**src/rtl/alu_pkg.sv**
```systemverilog
// Shared alu command codes, issue FSM states and command legality check
// for the alu issue/sequencing slice.
package alu_pkg;

  localparam logic [3:0] ALU_AND      = 4'h0;
  localparam logic [3:0] ALU_OR       = 4'h1;
  localparam logic [3:0] ALU_XOR      = 4'h2;
  localparam logic [3:0] ALU_NOT      = 4'h3;
  localparam logic [3:0] ALU_UADD     = 4'h4;
  localparam logic [3:0] ALU_SADD     = 4'h5;
  localparam logic [3:0] ALU_USUB     = 4'h6;
  localparam logic [3:0] ALU_SSUB     = 4'h7;
  localparam logic [3:0] ALU_UMUL     = 4'h8;
  localparam logic [3:0] ALU_SMUL     = 4'h9;
  localparam logic [3:0] ALU_UCMP     = 4'hA;
  localparam logic [3:0] ALU_SCMP     = 4'hB;
  localparam logic [3:0] ALU_SHIFT    = 4'hC;
  localparam logic [3:0] ALU_CMD_LAST = 4'hC;

  typedef enum logic [1:0] {
    IDLE,
    EXEC,
    RESP
  } issue_state_t;

  function automatic logic alu_cmd_legal(input logic [3:0] cmd);
    return cmd <= ALU_CMD_LAST;
  endfunction

endpackage

```
**src/rtl/alu_issue_ctrl_if.sv**
```systemverilog
// Request, alu-drive and response signal bundle of the issue stage.
// slave is the issue controller's view; master is the surrounding system's view.
interface alu_issue_ctrl_if #(
  parameter int unsigned SIZE = 4
);
  logic                req_valid;
  logic                req_ready;
  logic [3:0]          req_cmd;
  logic [SIZE-1:0]     req_a;
  logic [SIZE-1:0]     req_b;

  logic                alu_enable;
  logic [3:0]          alu_command;
  logic [SIZE-1:0]     alu_a;
  logic [SIZE-1:0]     alu_b;
  logic                alu_overflow;
  logic [2*SIZE-1:0]   alu_result;

  logic                rsp_valid;
  logic                rsp_ready;
  logic [2*SIZE-1:0]   rsp_result;
  logic                rsp_overflow;
  logic                rsp_err;

  modport slave (
    input  req_valid, req_cmd, req_a, req_b,
    output req_ready,
    output alu_enable, alu_command, alu_a, alu_b,
    input  alu_overflow, alu_result,
    output rsp_valid, rsp_result, rsp_overflow, rsp_err,
    input  rsp_ready
  );

  modport master (
    output req_valid, req_cmd, req_a, req_b,
    input  req_ready,
    input  alu_enable, alu_command, alu_a, alu_b,
    output alu_overflow, alu_result,
    input  rsp_valid, rsp_result, rsp_overflow, rsp_err,
    output rsp_ready
  );
endinterface

```
**src/rtl/alu_req_fifo.sv**
```systemverilog
// Synchronous show-ahead FIFO holding queued alu requests.
// A push while full is dropped even when a pop occurs in the same cycle.
module alu_req_fifo #(
  parameter int unsigned WIDTH = 12,
  parameter int unsigned DEPTH = 4
) (
  input  logic             clk,
  input  logic             rst_n,
  input  logic             push,
  input  logic [WIDTH-1:0] din,
  input  logic             pop,
  output logic [WIDTH-1:0] dout,
  output logic             full,
  output logic             empty
);

  localparam int unsigned AW = $clog2(DEPTH);

  logic [WIDTH-1:0] mem [DEPTH];
  logic [AW:0]      wr_ptr;
  logic [AW:0]      rd_ptr;

  // Extra pointer bit distinguishes full from empty when the indices match.
  assign empty = (wr_ptr == rd_ptr);
  assign full  = (wr_ptr[AW] != rd_ptr[AW]) && (wr_ptr[AW-1:0] == rd_ptr[AW-1:0]);
  assign dout  = mem[rd_ptr[AW-1:0]];

  always_ff @(posedge clk) begin
    if (!rst_n) begin
      wr_ptr <= '0;
      rd_ptr <= '0;
    end else begin
      if (push && !full) begin
        mem[wr_ptr[AW-1:0]] <= din;
        wr_ptr              <= wr_ptr + (AW+1)'(1);
      end
      if (pop && !empty) begin
        rd_ptr <= rd_ptr + (AW+1)'(1);
      end
    end
  end

endmodule

```
**src/rtl/alu_issue_ctrl.sv**
```systemverilog
// Issue stage ahead of the combinational alu: queues requests, drives the alu for
// one cycle per legal op, captures the result and keeps overflow/op-count status.
module alu_issue_ctrl
  import alu_pkg::*;
#(
  parameter int unsigned SIZE  = 4,
  parameter int unsigned DEPTH = 4,
  parameter int unsigned CNT_W = 16
) (
  input  logic             clk,
  input  logic             rst_n,
  alu_issue_ctrl_if.slave  bus,
  input  logic             clr_status,
  output logic             ovf_sticky,
  output logic [CNT_W-1:0] op_count
);

  localparam int unsigned FW = 4 + 2*SIZE;

  issue_state_t    state;
  logic [FW-1:0]   head;
  logic [3:0]      head_cmd;
  logic [SIZE-1:0] head_a;
  logic [SIZE-1:0] head_b;
  logic            full;
  logic            empty;
  logic            push;
  logic            pop;
  logic            rsp_hs;

  assign bus.req_ready = rst_n && !full;
  assign push          = bus.req_valid && bus.req_ready;
  assign rsp_hs        = bus.rsp_valid && bus.rsp_ready;
  // The next request is taken either from idle or in the same edge as a response handshake.
  assign pop           = !empty && ((state == IDLE) || ((state == RESP) && rsp_hs));
  assign {head_cmd, head_a, head_b} = head;

  alu_req_fifo #(
    .WIDTH(FW),
    .DEPTH(DEPTH)
  ) u_fifo (
    .clk   (clk),
    .rst_n (rst_n),
    .push  (push),
    .din   ({bus.req_cmd, bus.req_a, bus.req_b}),
    .pop   (pop),
    .dout  (head),
    .full  (full),
    .empty (empty)
  );

  always_ff @(posedge clk) begin
    if (!rst_n) begin
      state            <= IDLE;
      bus.alu_enable   <= 1'b0;
      bus.alu_command  <= '0;
      bus.alu_a        <= '0;
      bus.alu_b        <= '0;
      bus.rsp_valid    <= 1'b0;
      bus.rsp_result   <= '0;
      bus.rsp_overflow <= 1'b0;
      bus.rsp_err      <= 1'b0;
      ovf_sticky       <= 1'b0;
      op_count         <= '0;
    end else begin
      if (rsp_hs) begin
        op_count <= op_count + CNT_W'(1);
      end
      if (rsp_hs && bus.rsp_overflow) begin
        ovf_sticky <= 1'b1;
      end else if (clr_status) begin
        ovf_sticky <= 1'b0;
      end

      if (pop) begin
        if (alu_cmd_legal(head_cmd)) begin
          bus.alu_enable  <= 1'b1;
          bus.alu_command <= head_cmd;
          bus.alu_a       <= head_a;
          bus.alu_b       <= head_b;
          bus.rsp_valid   <= 1'b0;
          state           <= EXEC;
        end else begin
          // Illegal commands never reach the alu; answer with an error response.
          bus.rsp_valid    <= 1'b1;
          bus.rsp_result   <= '0;
          bus.rsp_overflow <= 1'b0;
          bus.rsp_err      <= 1'b1;
          state            <= RESP;
        end
      end else begin
        case (state)
          EXEC: begin
            bus.alu_enable   <= 1'b0;
            bus.rsp_result   <= bus.alu_result;
            bus.rsp_overflow <= bus.alu_overflow;
            bus.rsp_err      <= 1'b0;
            bus.rsp_valid    <= 1'b1;
            state            <= RESP;
          end
          RESP: begin
            if (bus.rsp_ready) begin
              bus.rsp_valid <= 1'b0;
              state         <= IDLE;
            end
          end
          default: ;
        endcase
      end
    end
  end

endmodule
```
**src/flat_wrapper.sv**
```systemverilog
// flat-port wrapper written by rule: the top's interface ports become plain ports
module alu_issue_ctrl_flat import alu_pkg::*;
#(
  parameter int unsigned SIZE  = 4,
  parameter int unsigned DEPTH = 4,
  parameter int unsigned CNT_W = 16
)
  (clk, rst_n, clr_status, ovf_sticky, op_count, bus_req_valid, bus_req_cmd, bus_req_a, bus_req_b, bus_req_ready, bus_alu_enable, bus_alu_command, bus_alu_a, bus_alu_b, bus_alu_overflow, bus_alu_result, bus_rsp_valid, bus_rsp_result, bus_rsp_overflow, bus_rsp_err, bus_rsp_ready);
  alu_issue_ctrl_if #(.SIZE(SIZE)) bus_i ();
  input  logic clk;
  input  logic rst_n;
  input  logic clr_status;
  output logic ovf_sticky;
  output logic [CNT_W-1:0] op_count;
  input wire logic [$bits(bus_i.req_valid)-1:0] bus_req_valid;
  input wire logic [$bits(bus_i.req_cmd)-1:0] bus_req_cmd;
  input wire logic [$bits(bus_i.req_a)-1:0] bus_req_a;
  input wire logic [$bits(bus_i.req_b)-1:0] bus_req_b;
  output wire logic [$bits(bus_i.req_ready)-1:0] bus_req_ready;
  output wire logic [$bits(bus_i.alu_enable)-1:0] bus_alu_enable;
  output wire logic [$bits(bus_i.alu_command)-1:0] bus_alu_command;
  output wire logic [$bits(bus_i.alu_a)-1:0] bus_alu_a;
  output wire logic [$bits(bus_i.alu_b)-1:0] bus_alu_b;
  input wire logic [$bits(bus_i.alu_overflow)-1:0] bus_alu_overflow;
  input wire logic [$bits(bus_i.alu_result)-1:0] bus_alu_result;
  output wire logic [$bits(bus_i.rsp_valid)-1:0] bus_rsp_valid;
  output wire logic [$bits(bus_i.rsp_result)-1:0] bus_rsp_result;
  output wire logic [$bits(bus_i.rsp_overflow)-1:0] bus_rsp_overflow;
  output wire logic [$bits(bus_i.rsp_err)-1:0] bus_rsp_err;
  input wire logic [$bits(bus_i.rsp_ready)-1:0] bus_rsp_ready;
  assign bus_i.req_valid = bus_req_valid;
  assign bus_i.req_cmd = bus_req_cmd;
  assign bus_i.req_a = bus_req_a;
  assign bus_i.req_b = bus_req_b;
  assign bus_req_ready = bus_i.req_ready;
  assign bus_alu_enable = bus_i.alu_enable;
  assign bus_alu_command = bus_i.alu_command;
  assign bus_alu_a = bus_i.alu_a;
  assign bus_alu_b = bus_i.alu_b;
  assign bus_i.alu_overflow = bus_alu_overflow;
  assign bus_i.alu_result = bus_alu_result;
  assign bus_rsp_valid = bus_i.rsp_valid;
  assign bus_rsp_result = bus_i.rsp_result;
  assign bus_rsp_overflow = bus_i.rsp_overflow;
  assign bus_rsp_err = bus_i.rsp_err;
  assign bus_i.rsp_ready = bus_rsp_ready;
  alu_issue_ctrl #(.SIZE(SIZE), .DEPTH(DEPTH), .CNT_W(CNT_W)) u_core (.clk(clk), .rst_n(rst_n), .bus(bus_i), .clr_status(clr_status), .ovf_sticky(ovf_sticky), .op_count(op_count));
endmodule
```
**config.mk**
```make
export PLATFORM = ihp-sg13g2
export DESIGN_NAME = alu_issue_ctrl_flat
export DESIGN_NICKNAME = d
export VERILOG_FILES = /design/src/rtl/alu_pkg.sv /design/src/rtl/alu_issue_ctrl_if.sv /design/src/rtl/alu_req_fifo.sv /design/src/rtl/alu_issue_ctrl.sv /design/src/flat_wrapper.sv
export SDC_FILE = /design/constraint.sdc
export NUM_CORES = 1
export LEC_CHECK = 0
export ABC_AREA = 1
export BUFFER_PORTS_ARGS = -buffer_cell sg13g2_buf_2
export CORE_MARGIN = 22
export CORE_UTILIZATION = 51
export CTS_BUF_LIST = sg13g2_buf_16
export DETAILED_ROUTE_END_ITERATION = 16
export HOLD_SLACK_MARGIN = 0.08
export PLACE_DENSITY = 0.75
export RECOVER_POWER = 50
export SLEW_MARGIN = 10
export SYNTH_ARGS = -nofsm -noshare
export SYNTH_HDL_FRONTEND = slang
export SYNTH_SLANG_ARGS = --single-unit
```
**constraint.sdc**
```tcl
create_clock -name clk -period 1.2 [get_ports clk]
set_input_delay 0.18 -clock clk [delete_from_list [all_inputs] [get_ports clk]]
set_output_delay 0.18 -clock clk [all_outputs]
set_load 0.02 [all_outputs]
```
# Word level (Yosys, flattened, before mapping)
# Memory sizes are Yosys's and may differ from the RTL's. A register that Yosys moved wholly into a read port is not among the register bits.
# Cells that the tools add are included.
# totals
input_bits,26
mem_bits_rw,48
register_bits,49
n_memories,1
word_cells,72
out_inout_bits,42
# op_classes
n_addsub,3
n_mux,26
reduce_logical,20
order_cmp,1
eq_ne,8
# mem_list
name,depth,word_bits,rd,rd_clocked_by_memory_dff,wr,line_no,rtl
u_core.u_fifo.mem,4,12,1,1,1,alu_req_fifo.sv:19,logic [WIDTH-1:0] mem [DEPTH];
# ops
op,n
$mux 8,3
$add 16x1->16 const B,1
$mux 1,16
$mux 2,5
$logic_and 1x1->1,9
$reduce_and 2->1,4
$add 3x1->3 const B,2
$le 4x4->1 const B,1
$pmux 2 s2,1
$reduce_bool 2->1,2
$eq 3x3->1,1
$ne 3x3->1 const B,1
$reduce_bool 3->1,1
$eq 2x1->1 const B,1
$eq 2x2->1,1
$eq 2x2->1 const B,1
$logic_not 1->1,2
$logic_not 2->1,1
$ne 2x1->1 const B,1
$ne 2x2->1 const B,1
$pmux 1 s2,1
$logic_or 1x1->1,1
$ne 1x1->1,1

# Depth between registers and ports, before layout
# Gate-level depths: netlist of the first run.
# depth
ltp_word,9
ltp_mapped,12
depth_no_buf,10

# Hierarchy
# Synthesis of the first run repeated with hierarchy kept, for this count alone.
# hier_totals
cells_unflattened,528
hier_area_um2,8414.4
# modules_own_cells
module,n_inst,area_per_inst_um2,cells_each,seq_area_each_um2
alu_req_fifo,1,5112.5,331,2743.4
alu_issue_ctrl,1,3301.9,197,2057.5

# Worst setup path after synthesis of the first run
# OpenSTA, ideal clock, no wires.
# synth_timing
path_type,flip-flop to flip-flop
start,register u_core.op_count[2]
end,register u_core.op_count[15]
setup_ns,0.120
t_arrival_ns,1.163
n_path_buf,0
stages_incl_launch_ff,10
period_less_slack_ns,1.283
slack_ns,-0.083
t_required_ns,1.080
path_cell_list,dfrbpq_1 > nand3_1 > nor3_2 > nand3_1 > nor3_2 > nand3_1 > nor3_2 > nand3_1 > nand2b_2 > nor2b_2
# synth_between
elab_chain_len,1
# synth_lines
element,line_no,rtl
start: declaration,alu_issue_ctrl.sv:15,output logic [CNT_W-1:0] op_count
start signal: assignment,alu_issue_ctrl.sv:67,op_count <= op_count + CNT_W'(1);
$add 16x1->16,alu_issue_ctrl.sv:67,
# Every way passes these cells.
# A chain may end at the register's enable or synchronous reset.

==> flow_metrics.tcl, run 1 <==
set metrics [dict create \
    rows 32 \
    drt-total-wl_um 16560 \
    n_tap_cell 0 \
    drt_iter0_markers 213 \
    cts-buffers-inserted 17 \
    crit_type "flip-flop to flip-flop" \
    cp-start-kind "flip-flop" \
    crit_path_top_delay_cell "dfrbpq_2" \
    path_clk_slew_ps 30 \
    r2r-end "u_core.bus.rsp_result[4]" \
    fmax_ghz 0.7521 \
    final_max_slew_viol_count 0 \
    power_per_cell_area_mw_per_mm2 985.0 \
    min_path_type "input pin to flip-flop" \
    dp_hpwl_um 11350 \
    yosysSeqAreaShare_pct 60.55 \
    grt_max_degree 17 \
    mostFrequentLayoutCell "tiehi" \
    ys_types 24 \
    die_w_um 168.7 \
    cts_root_buffer "buf_16" \
    rsz0062_at_grt "yes" \
    worstPathCellList "buf_8, a21oi_2, o21ai_1, nand2_2, buf_1, a21oi_2, nand2b_1, nand2b_1, and2_2, buf_8, a22oi_1, nor2_1" \
    postRouteAntennaNets 0 \
    track_usage_pct 7.509 \
    netlist_area_mm2 0.007929 \
    leakagePower_nw 325.2 \
    worst_slack_ps -129.7 \
    setup_viol 33 \
    clock_latency_ps 210 \
    worstPathArrival_ps 1420 \
    synth_seq_cells 98 \
    wl_per_cell_um 22.31 \
    die_area_mm2 0.02845 \
    min_period_ps 1330 \
    io_buffers 67 \
    maxSlewHeadroom_pct 92.04 \
    synth.avg_cell_area_um2 16.91 \
    grt_pass1_vias 3941 \
    nets 756 \
    ir_drop_mv 14.54 \
    drive_above_1_share_pct 21.83 \
    finClkSkew_ps 5.138 \
    tightest_slew_ps 199.6 \
    drv_fanout 1 \
    max-cap-violations 0 \
    cts.sinks 98 \
    dp_slack_ps -114.0 \
    hold_end "u_core.u_fifo.mem[3][7]" \
    antenna_found_initial 0 \
    grt_pass1_wl_um 24690 \
    crit_fanout 8 \
    ctsHtreeMaxLevel 4 \
    p_total_mw 11.15 \
    regToRegSetupSlack_ps -130 \
    most-common-layout-cells "tiehi (98), dfrbpq_1 (92), buf_1 (91)" \
    drc 0 \
    via_count 3941 \
    tritoncts "done" \
    grt-ovfl-total 0 \
    diodes 0 \
    hold_start "bus_req_a[3]" \
    period_share_pct 110.8 \
    syn_inst 469 \
    required_ps 1290 \
    clockBufferDepth 2 \
    placeableCoreArea_mm2 0.01504 \
    ys_warn_count 1 \
    outcome "complete, but fails checks" \
    place_congestion 0.5768 \
    cts_hold_buf 0 \
    finalHoldViolations 0 \
    end_kind "flip-flop" \
    start_util_pct 52.73 \
    whs_path_depth 3 \
    violations "fanout limit, setup timing" \
    slowest_delay_ps 230 \
    drtPass1Iterations 4 \
    vias_per_cell 5.311 \
    area_delta_synth_final_pct 42.77 \
    ff2ff_path_depth 12 \
    die_height_um 168.7 \
    ioPinCount 68 \
]
-- sequential cells by signal, indices dropped and copies added (netlist names), named ones only --
signal and flops:
u_core.bus.rsp_err 1, u_core.bus.alu_command 4, u_core.bus.rsp_result 8, u_core.bus.alu_b 4
u_core.bus.alu_enable 1, u_core.u_fifo.wr_ptr 3, u_core.bus.rsp_overflow 1, u_core.op_count 16
u_core.state 2, u_core.ovf_sticky 1, u_core.bus.alu_a 4, u_core.u_fifo.mem 48
u_core.u_fifo.rd_ptr 3
-- metal layers --
layer   vias up  GRT usage [%]  part of all wire, %  wire length (um)
Metal1     2069              -                    -                 -
Metal2     1771          19.12                   55              9173
Metal3      101          11.49                   41              6843
Metal4        0         0.3351                  3.3               540
Metal5        -              0                    0                 0
-- per-stage QoR --
| step | cell area, um^2 | hold WS, ps | cells | util, % | setup TNS [ps] |
|---|---|---|---|---|---|
| 3_5_place_dp | 9682 | 283.2 | 682 | 64.38 | -1326 |
| 6_report | 11320 | 138.0 | 742 | 75.28 | -1759 |
| 2_1_floorplan | 8662 | 267.6 | 566 | - | -77.58 |
| 5_1_grt | 11320 | 123.5 | 742 | 75.28 | -7376 |
| 4_1_cts | 10810 | 120.1 | 732 | 71.86 | -443.1 |
| 3_3_place_gp | 9682 | 278.0 | 682 | 64.38 | -344.0 |
-- repair_timing --
item	CTS	global route
setup buffers	19	26
setup endpoints to repair	32	80
pin swaps	10	15
gates resized for setup	28	77
-- synthesized netlist by cell type --
cell	n	area share [%]
nor2_2	1	0.14
nor2b_2	1	0.16
tiehi	1	0.092
nor3_2	5	1.0
o21ai_1	74	8.5
mux2_1	8	1.8
nand3_1	6	0.69
nand2_1	65	5.9
buf_2	11	1.3
nand2_2	2	0.27
inv_1	52	3.6
dfrbpq_1	98	61
and2_1	4	0.46
buf_1	12	1.1
xnor2_1	3	0.55
nand2b_2	1	0.18
a21oi_1	49	5.6
nor2_1	39	3.6
nand3b_1	1	0.16
nand4_1	2	0.27
nor2b_1	2	0.23
nand2b_1	3	0.34
a22oi_1	9	1.2
nor3_1	20	2.3
-- kinds of logic after synthesis --
kind of cell | Yosys count | share of synthesized area, %
AO/OA/AOI/OAI | 132 | 15.31
XOR/XNOR | 3 | 0.5492
buffers and inverters | 75 | 5.927
flip-flops | 98 | 60.55
multiplexers | 8 | 1.831
other | 1 | 0.09154
AND/OR/NAND/NOR | 152 | 15.74
-- critical path, delay by kind of cell, from the launching register on --
kind                   cells  cell delay [ps]
flip-flops                 1              230
AO/OA/AOI/OAI              4              270
buffers and inverters      3              270
AND/OR/NAND/NOR            5              450
-- layout make-up --
cell class / count / area, um^2
Clock buffer: 17 / 771.1
Clock inverter: 14 / 76.20
Inverter: 52 / 297.6
Sequential cell: 98 / 4812
Timing Repair Buffer: 168 / 1796
Tie cell: 98 / 711.2
Multi-Input combinational cell: 295 / 2856
Fill cell: 610 / 3718
-- worst max path at each step --
stage / end
after floorplan: u_core.op_count[15]
after global placement: u_core.op_count[15]
after detailed placement: u_core.op_count[15]
after CTS: u_core.op_count[15]
after global routing: u_core.op_count[15]
final: u_core.bus.rsp_result[4]
-- power by group --
| part | total (mW) | internal, mW | switching, mW |
|---|---|---|---|
| Clock | 3.08 | 2.08 | 0.997 |
| Sequential | 5.58 | 5.31 | 0.270 |
| Combinational | 2.50 | 1.12 | 1.38 |
(Power assumes the default switching activity.)
==> run 2: changes to the inputs <==
- CORE_UTILIZATION: 51 -> 52
- CTS_BUF_LIST: sg13g2_buf_16 -> sg13g2_buf_8
- GPL_TIMING_DRIVEN: unset -> 0
- PLACE_DENSITY: 0.75 -> 0.76
==> run 2 against run 1 <==
The flow still finishes with violations (fanout limit, setup timing). Largest power group unchanged. Design area up 3.3%. Register-to-register slack worse by 160 ps. Sequential power about the same. Critical endpoint is now u_core.bus.alu_a[2]. Clock skew about the same. Via count up 16%. First-iteration DRC count up 140%. Sequential share of layout area down 1.3 points. Core utilization up 3.1 points. Flip-flop and latch count unchanged. Worst setup slack worse by 160 ps.
==> flow_metrics.tcl, run 2 (same netlist as run 1, synthesis figures left out) <==
set metrics [dict create \
    outcome "complete, but fails checks" \
    violations "fanout limit, setup timing" \
    cts_root_buffer "buf_8" \
    r2r-end "u_core.bus.alu_a[2]" \
    swShare_pct 26.86 \
    cts_hold_buf 0 \
    ff2ff_path_depth 14 \
    path_clk_slew_ps 40 \
    fin_util_pct 78.37 \
    finalSetupTns_ps -12200 \
    antenna_found_initial 0 \
    worst_slack_ps -294.5 \
    start_util_pct 53.14 \
    clockBufferDepth 2 \
    wl_per_cell_um 28.79 \
    largest_reg_flops 48 \
    tightest_slew_ps 239.5 \
    leakagePower_nw 305.6 \
    grt_pass1_wl_um 30010 \
    p_int_mw 7.908 \
    io_buffers 66 \
    min_path_type "input pin to flip-flop" \
    finClkSkew_ps 5.040 \
    drt_iter0_markers 502 \
    pwr-share-comb_pct 30.1 \
    vias_per_cell 5.982 \
    cts-buffers-inserted 17 \
    max-cap-violations 0 \
    area_delta_synth_final_pct 47.48 \
    track_usage_pct 9.594 \
    place_congestion 0.5544 \
    pwr-share-seq_pct 51.7 \
    crit_type "flip-flop to flip-flop" \
    min_period_ps 1495 \
    required_ps 1310 \
    postRouteAntennaNets 0 \
    drv_fanout 1 \
    drive_above_1_share_pct 24.97 \
    drtPass1Iterations 4 \
    n_tap_cell 0 \
    ir_drop_mv 18.68 \
    rows 32 \
    die_height_um 167.5 \
    ioPinCount 68 \
    tritoncts "done" \
    placeableCoreArea_mm2 0.01492 \
    clock_latency_ps 240 \
    die_area_mm2 0.02805 \
    drt-total-wl_um 22020 \
    cp-start-kind "flip-flop" \
    most-common-layout-cells "buf_1 (98), tiehi (98), dfrbpq_1 (87)" \
    multi_input_area_mm2 0.002890 \
    grt-ovfl-total 0 \
    rsz0062_at_grt "yes" \
    regToRegSetupSlack_ps -290 \
    ctsHtreeMaxLevel 4 \
    dp_slack_ps -621.3 \
    finalHoldViolations 0 \
    grt_max_degree 17 \
    crit_fanout 7 \
    clockPowerShare_pct 18.2 \
    drc 0 \
    fmax_ghz 0.6691 \
    hold_ws_ps 111.2 \
    nets 779 \
    diodes 0 \
    power_per_cell_area_mw_per_mm2 924.6 \
    hold_start "bus_req_a[3]" \
    hold_end "u_core.u_fifo.mem[3][7]" \
    via_count 4576 \
    end_kind "flip-flop" \
    period_share_pct 124.5 \
    maxSlewHeadroom_pct 90.45 \
    worstPathArrival_ps 1600 \
    ff_latch_area_mm2 0.004821 \
    setup_viol 81 \
    fill_cells 564 \
    whs_path_depth 3 \
    cts.sinks 98 \
    grt_pass1_vias 4181 \
    dp_hpwl_um 12640 \
    die_w_um 167.5 \
    switchingPower_mw 2.904 \
    final_max_slew_viol_count 0 \
]
run 2: cell types whose count changed in the layout (fill, tap and decap cells not counted), moves of 4 or more:
cell / before / now
buf_8: 24 / 40
buf_1: 91 / 98
dfrbpq_1: 92 / 87
dfrbpq_2: 6 / 11
nand2_1: 47 / 42
nand2_2: 20 / 25
nor2_1: 32 / 36
nor2_2: 8 / 4
run 2: critical path, stage by stage (launching register included):
cell	delay [ps]
dfrbpq_2	220
buf_8	90
buf_1	90
a21oi_2	60
o21ai_1	60
nand2_2	110
a21oi_2	80
nand2b_1	90
buf_2	100
nand2_2	60
inv_4	40
buf_8	80
buf_16	70
o21ai_1	130
a21oi_1	80
run 2: metrics by stage:
step	area, um^2	std cells	power [mW]
6_report	11690	765	10.81
5_1_grt	11690	765	11.19
4_1_cts	11160	758	10.40
3_5_place_dp	9435	656	7.502
3_3_place_gp	9261	632	7.319
2_1_floorplan	8662	566	6.717
run 2: area by class of cell:
cell class                      instances  share of cell area [%]
Sequential cell                        98                   41.23
Clock buffer                           17                   3.429
Tie cell                               98                   6.082
Timing Repair Buffer                  169                   17.56
Clock inverter                         14                  0.6517
Buffer                                 22                   3.693
Multi-Input combinational cell        295                   24.72
Inverter                               52                   2.638
run 2: power by group through the flow:
stage          Combinational (mW)  Sequential (mW)  Clock, mW
3_3_place_gp                 1.77             5.55          0
6_report                     3.25             5.59       1.97
4_1_cts                      2.94             5.55       1.91
2_1_floorplan                1.03             5.68          0
5_1_grt                      3.47             5.63       2.09
3_5_place_dp                 1.94             5.57          0
run 2: worst max path at each step:
stage / depth (start not counted) / slack [ps] / end
2_1_floorplan: 9 / -60 / u_core.op_count[15]
3_3_place_gp: 12 / -230 / u_core.bus.alu_b[2]
3_5_place_dp: 14 / -620 / u_core.bus.alu_b[2]
4_1_cts: 13 / -120 / u_core.bus.alu_command[3]
5_1_grt: 14 / -350 / u_core.bus.alu_a[2]
6_report: 14 / -290 / u_core.bus.alu_a[2]
run 2: timing repair:
action,CTS,global route
pin swaps,27,30
gates resized for setup,116,61
endpoints found under the setup margin,81,85
cloned,0,0
setup buffers,81,18
run 2: routing by layer:
layer   routed length (um)  global-route usage (%)  part of all wire (%)
Metal3                8162                   12.56                    37
Metal2               11590                   26.47                    53
Metal4                2240                   1.192                    10
Metal5                  23                       0                  0.10
==> run 3: changes to the inputs <==
--- a/config.mk
+++ b/config.mk
@@ -13,2 +13,3 @@
 export DETAILED_ROUTE_END_ITERATION = 16
+export GPL_ROUTABILITY_DRIVEN = 1
 export GPL_TIMING_DRIVEN = 0
--- a/constraint.sdc
+++ b/constraint.sdc
@@ -3,2 +3,2 @@
 set_output_delay 0.18 -clock clk [all_outputs]
-set_load 0.02 [all_outputs]
+set_load 0.1 [all_outputs]
==> run 3 against run 2 <==
The run still ends with fanout limit, setup timing unresolved. Flip-flop and latch count is the same. Highest routed layer is now Metal4. Die area unchanged. Critical path depth unchanged. Combinational power up 21%. Cell count grew 0.65%. Fmax rose by 3.8%. Clock power down 2%. Critical endpoint is now u_core.bus.alu_command[3]. Largest cell class unchanged. Global-route usage shrank 0.99 points.
==> flow_metrics.tcl, run 3 (same netlist as run 1, synthesis figures left out) <==
set metrics [dict create \
    most-common-layout-cells "buf_1 (106), tiehi (98), dfrbpq_1 (82)" \
    die_height_um 167.5 \
    period_share_pct 120.0 \
    dp_cells 656 \
    ctsHtreeMaxLevel 4 \
    tritoncts "done" \
    grt_max_degree 17 \
    finalHoldViolations 0 \
    worstPathArrival_ps 1550 \
    r2r-end "u_core.bus.alu_command[3]" \
    rsz0062_at_grt "yes" \
    grt-ovfl-total 0 \
    hold_start "bus_req_a[1]" \
    mostFrequentLayoutCell "buf_1" \
    pwr-share-comb_pct 34.3 \
    fin_cells 770 \
    vias_per_cell 5.471 \
    track_usage_pct 8.608 \
    drt_iter0_markers 219 \
    cts-buffers-inserted 17 \
    grt_pass1_wl_um 27520 \
    clockPowerShare_pct 16.9 \
    n_tap_cell 0 \
    die_w_um 167.5 \
    postRouteAntennaNets 0 \
    fmax_ghz 0.6943 \
    outcome "complete, but fails checks" \
    tightest_slew_ps 446.3 \
    ir_drop_mv 39.13 \
    pwr-share-seq_pct 48.8 \
    hold_end "u_core.u_fifo.mem[3][5]" \
    cts_root_buffer "buf_8" \
    clock_latency_ps 230 \
    path_clk_slew_ps 30 \
    drtPass1Iterations 4 \
    drv_fanout 1 \
    ff2ff_path_depth 14 \
    worst_slack_ps -240.3 \
    final_max_slew_viol_count 0 \
    drc 0 \
    wl_metal3_um 7649 \
    leakagePower_nw 306.8 \
    end_kind "flip-flop" \
    drive_above_1_share_pct 24.68 \
    area_delta_synth_final_pct 46.48 \
    min_path_type "input pin to flip-flop" \
    start_util_pct 53.14 \
    io_buffers 66 \
    via_count 4213 \
    power_per_cell_area_mw_per_mm2 983.6 \
    hold_ws_ps 112.7 \
    regToRegSetupSlack_ps -240 \
    rows 32 \
    clockBufferDepth 2 \
    min_period_ps 1440 \
    drt-total-wl_um 19170 \
    crit_type "flip-flop to flip-flop" \
    maxSlewHeadroom_pct 82.20 \
    p_int_mw 7.888 \
    die_area_mm2 0.02805 \
    placeableCoreArea_mm2 0.01492 \
    violations "fanout limit, setup timing" \
    cp-start-kind "flip-flop" \
    ioPinCount 68 \
    wl_per_cell_um 24.89 \
    swShare_pct 30.95 \
    setup_viol 60 \
    dp_hpwl_um 12340 \
    wl_metal4_um 1075 \
    grt_pass1_vias 4099 \
    nets 783 \
    whs_path_depth 3 \
    required_ps 1310 \
    largest_reg_flops 48 \
    finClkSkew_ps 6.712 \
    max-cap-violations 0 \
    diodes 0 \
    antenna_found_initial 0 \
    finalSetupTns_ps -5283 \
    cts.sinks 98 \
    metal2_length_um 10440 \
    place_congestion 0.5575 \
    crit_fanout 8 \
    switchingPower_mw 3.536 \
]
==> run 3: per-stage QoR <==
step	util [%]	power, mW	area (um^2)	setup slack, ps
global route	77.83	11.83	11610	-313.7
floorplan	-	7.586	8825	-223.7
detailed placement	64.32	8.354	9598	-603.6
global placement	63.16	8.197	9424	-232.6
CTS	74.34	11.15	11090	-170.6
finish	77.83	11.42	11610	-240.3
==> run 3: how the worst max path moves through the flow <==
stage	end	slack (ps)	cells past startpoint
2_1_floorplan	u_core.op_count[15]	-220	9
6_report	u_core.bus.alu_command[3]	-240	14
4_1_cts	u_core.bus.alu_command[3]	-170	17
3_5_place_dp	u_core.bus.alu_b[0]	-600	14
3_3_place_gp	u_core.bus.alu_b[2]	-230	12
5_1_grt	u_core.bus.alu_command[3]	-310	12
==> run 3: layer usage <==
metal	up-vias	track usage (%)	part of all wire, %
Metal2	1925	22.62	54
Metal3	161	12.56	40
Metal1	2127	-	-
Metal5	-	0	0
Metal4	0	0.5155	5.6
==> run 3: what timing repair did <==
action,in CTS,in global routing
gates cloned,0,0
gates resized for setup,87,54
setup buffers,70,32
hold buffers,0,0
endpoints found under the setup margin,75,85
hold endpoints to repair,0,0
pin swaps,30,41
==> run 3: cell type report <==
class | count | area [um^2]
Sequential cell | 98 | 4830
Fill cell | 584 | 3308
Multi-Input combinational cell | 295 | 2879
Timing Repair Buffer | 174 | 2007
Tie cell | 98 | 711.2
Clock buffer | 17 | 401.0
Buffer | 21 | 399.2
Inverter | 52 | 304.8
Clock inverter | 15 | 81.65
==> run 3: critical path, cell delays in order, from the launching register on <==
cell and delay [ps]:
dfrbpq_2 230, buf_8 100, buf_16 80, o21ai_1 130
nand2_2 110, buf_2 100, buf_2 70, buf_1 60
buf_1 60, buf_1 60, buf_1 60, buf_1 70
buf_1 70, buf_1 70, a21oi_2 60
==> run 3: power by group through the flow <==
| stage | Sequential (mW) | Clock [mW] | Combinational [mW] |
|---|---|---|---|
| 2_1_floorplan | 6.53 | 0 | 1.05 |
| 3_3_place_gp | 5.56 | 0 | 2.64 |
| 3_5_place_dp | 5.58 | 0 | 2.78 |
| 4_1_cts | 5.55 | 1.93 | 3.66 |
| 5_1_grt | 5.61 | 2.06 | 4.15 |
| 6_report | 5.58 | 1.93 | 3.92 |
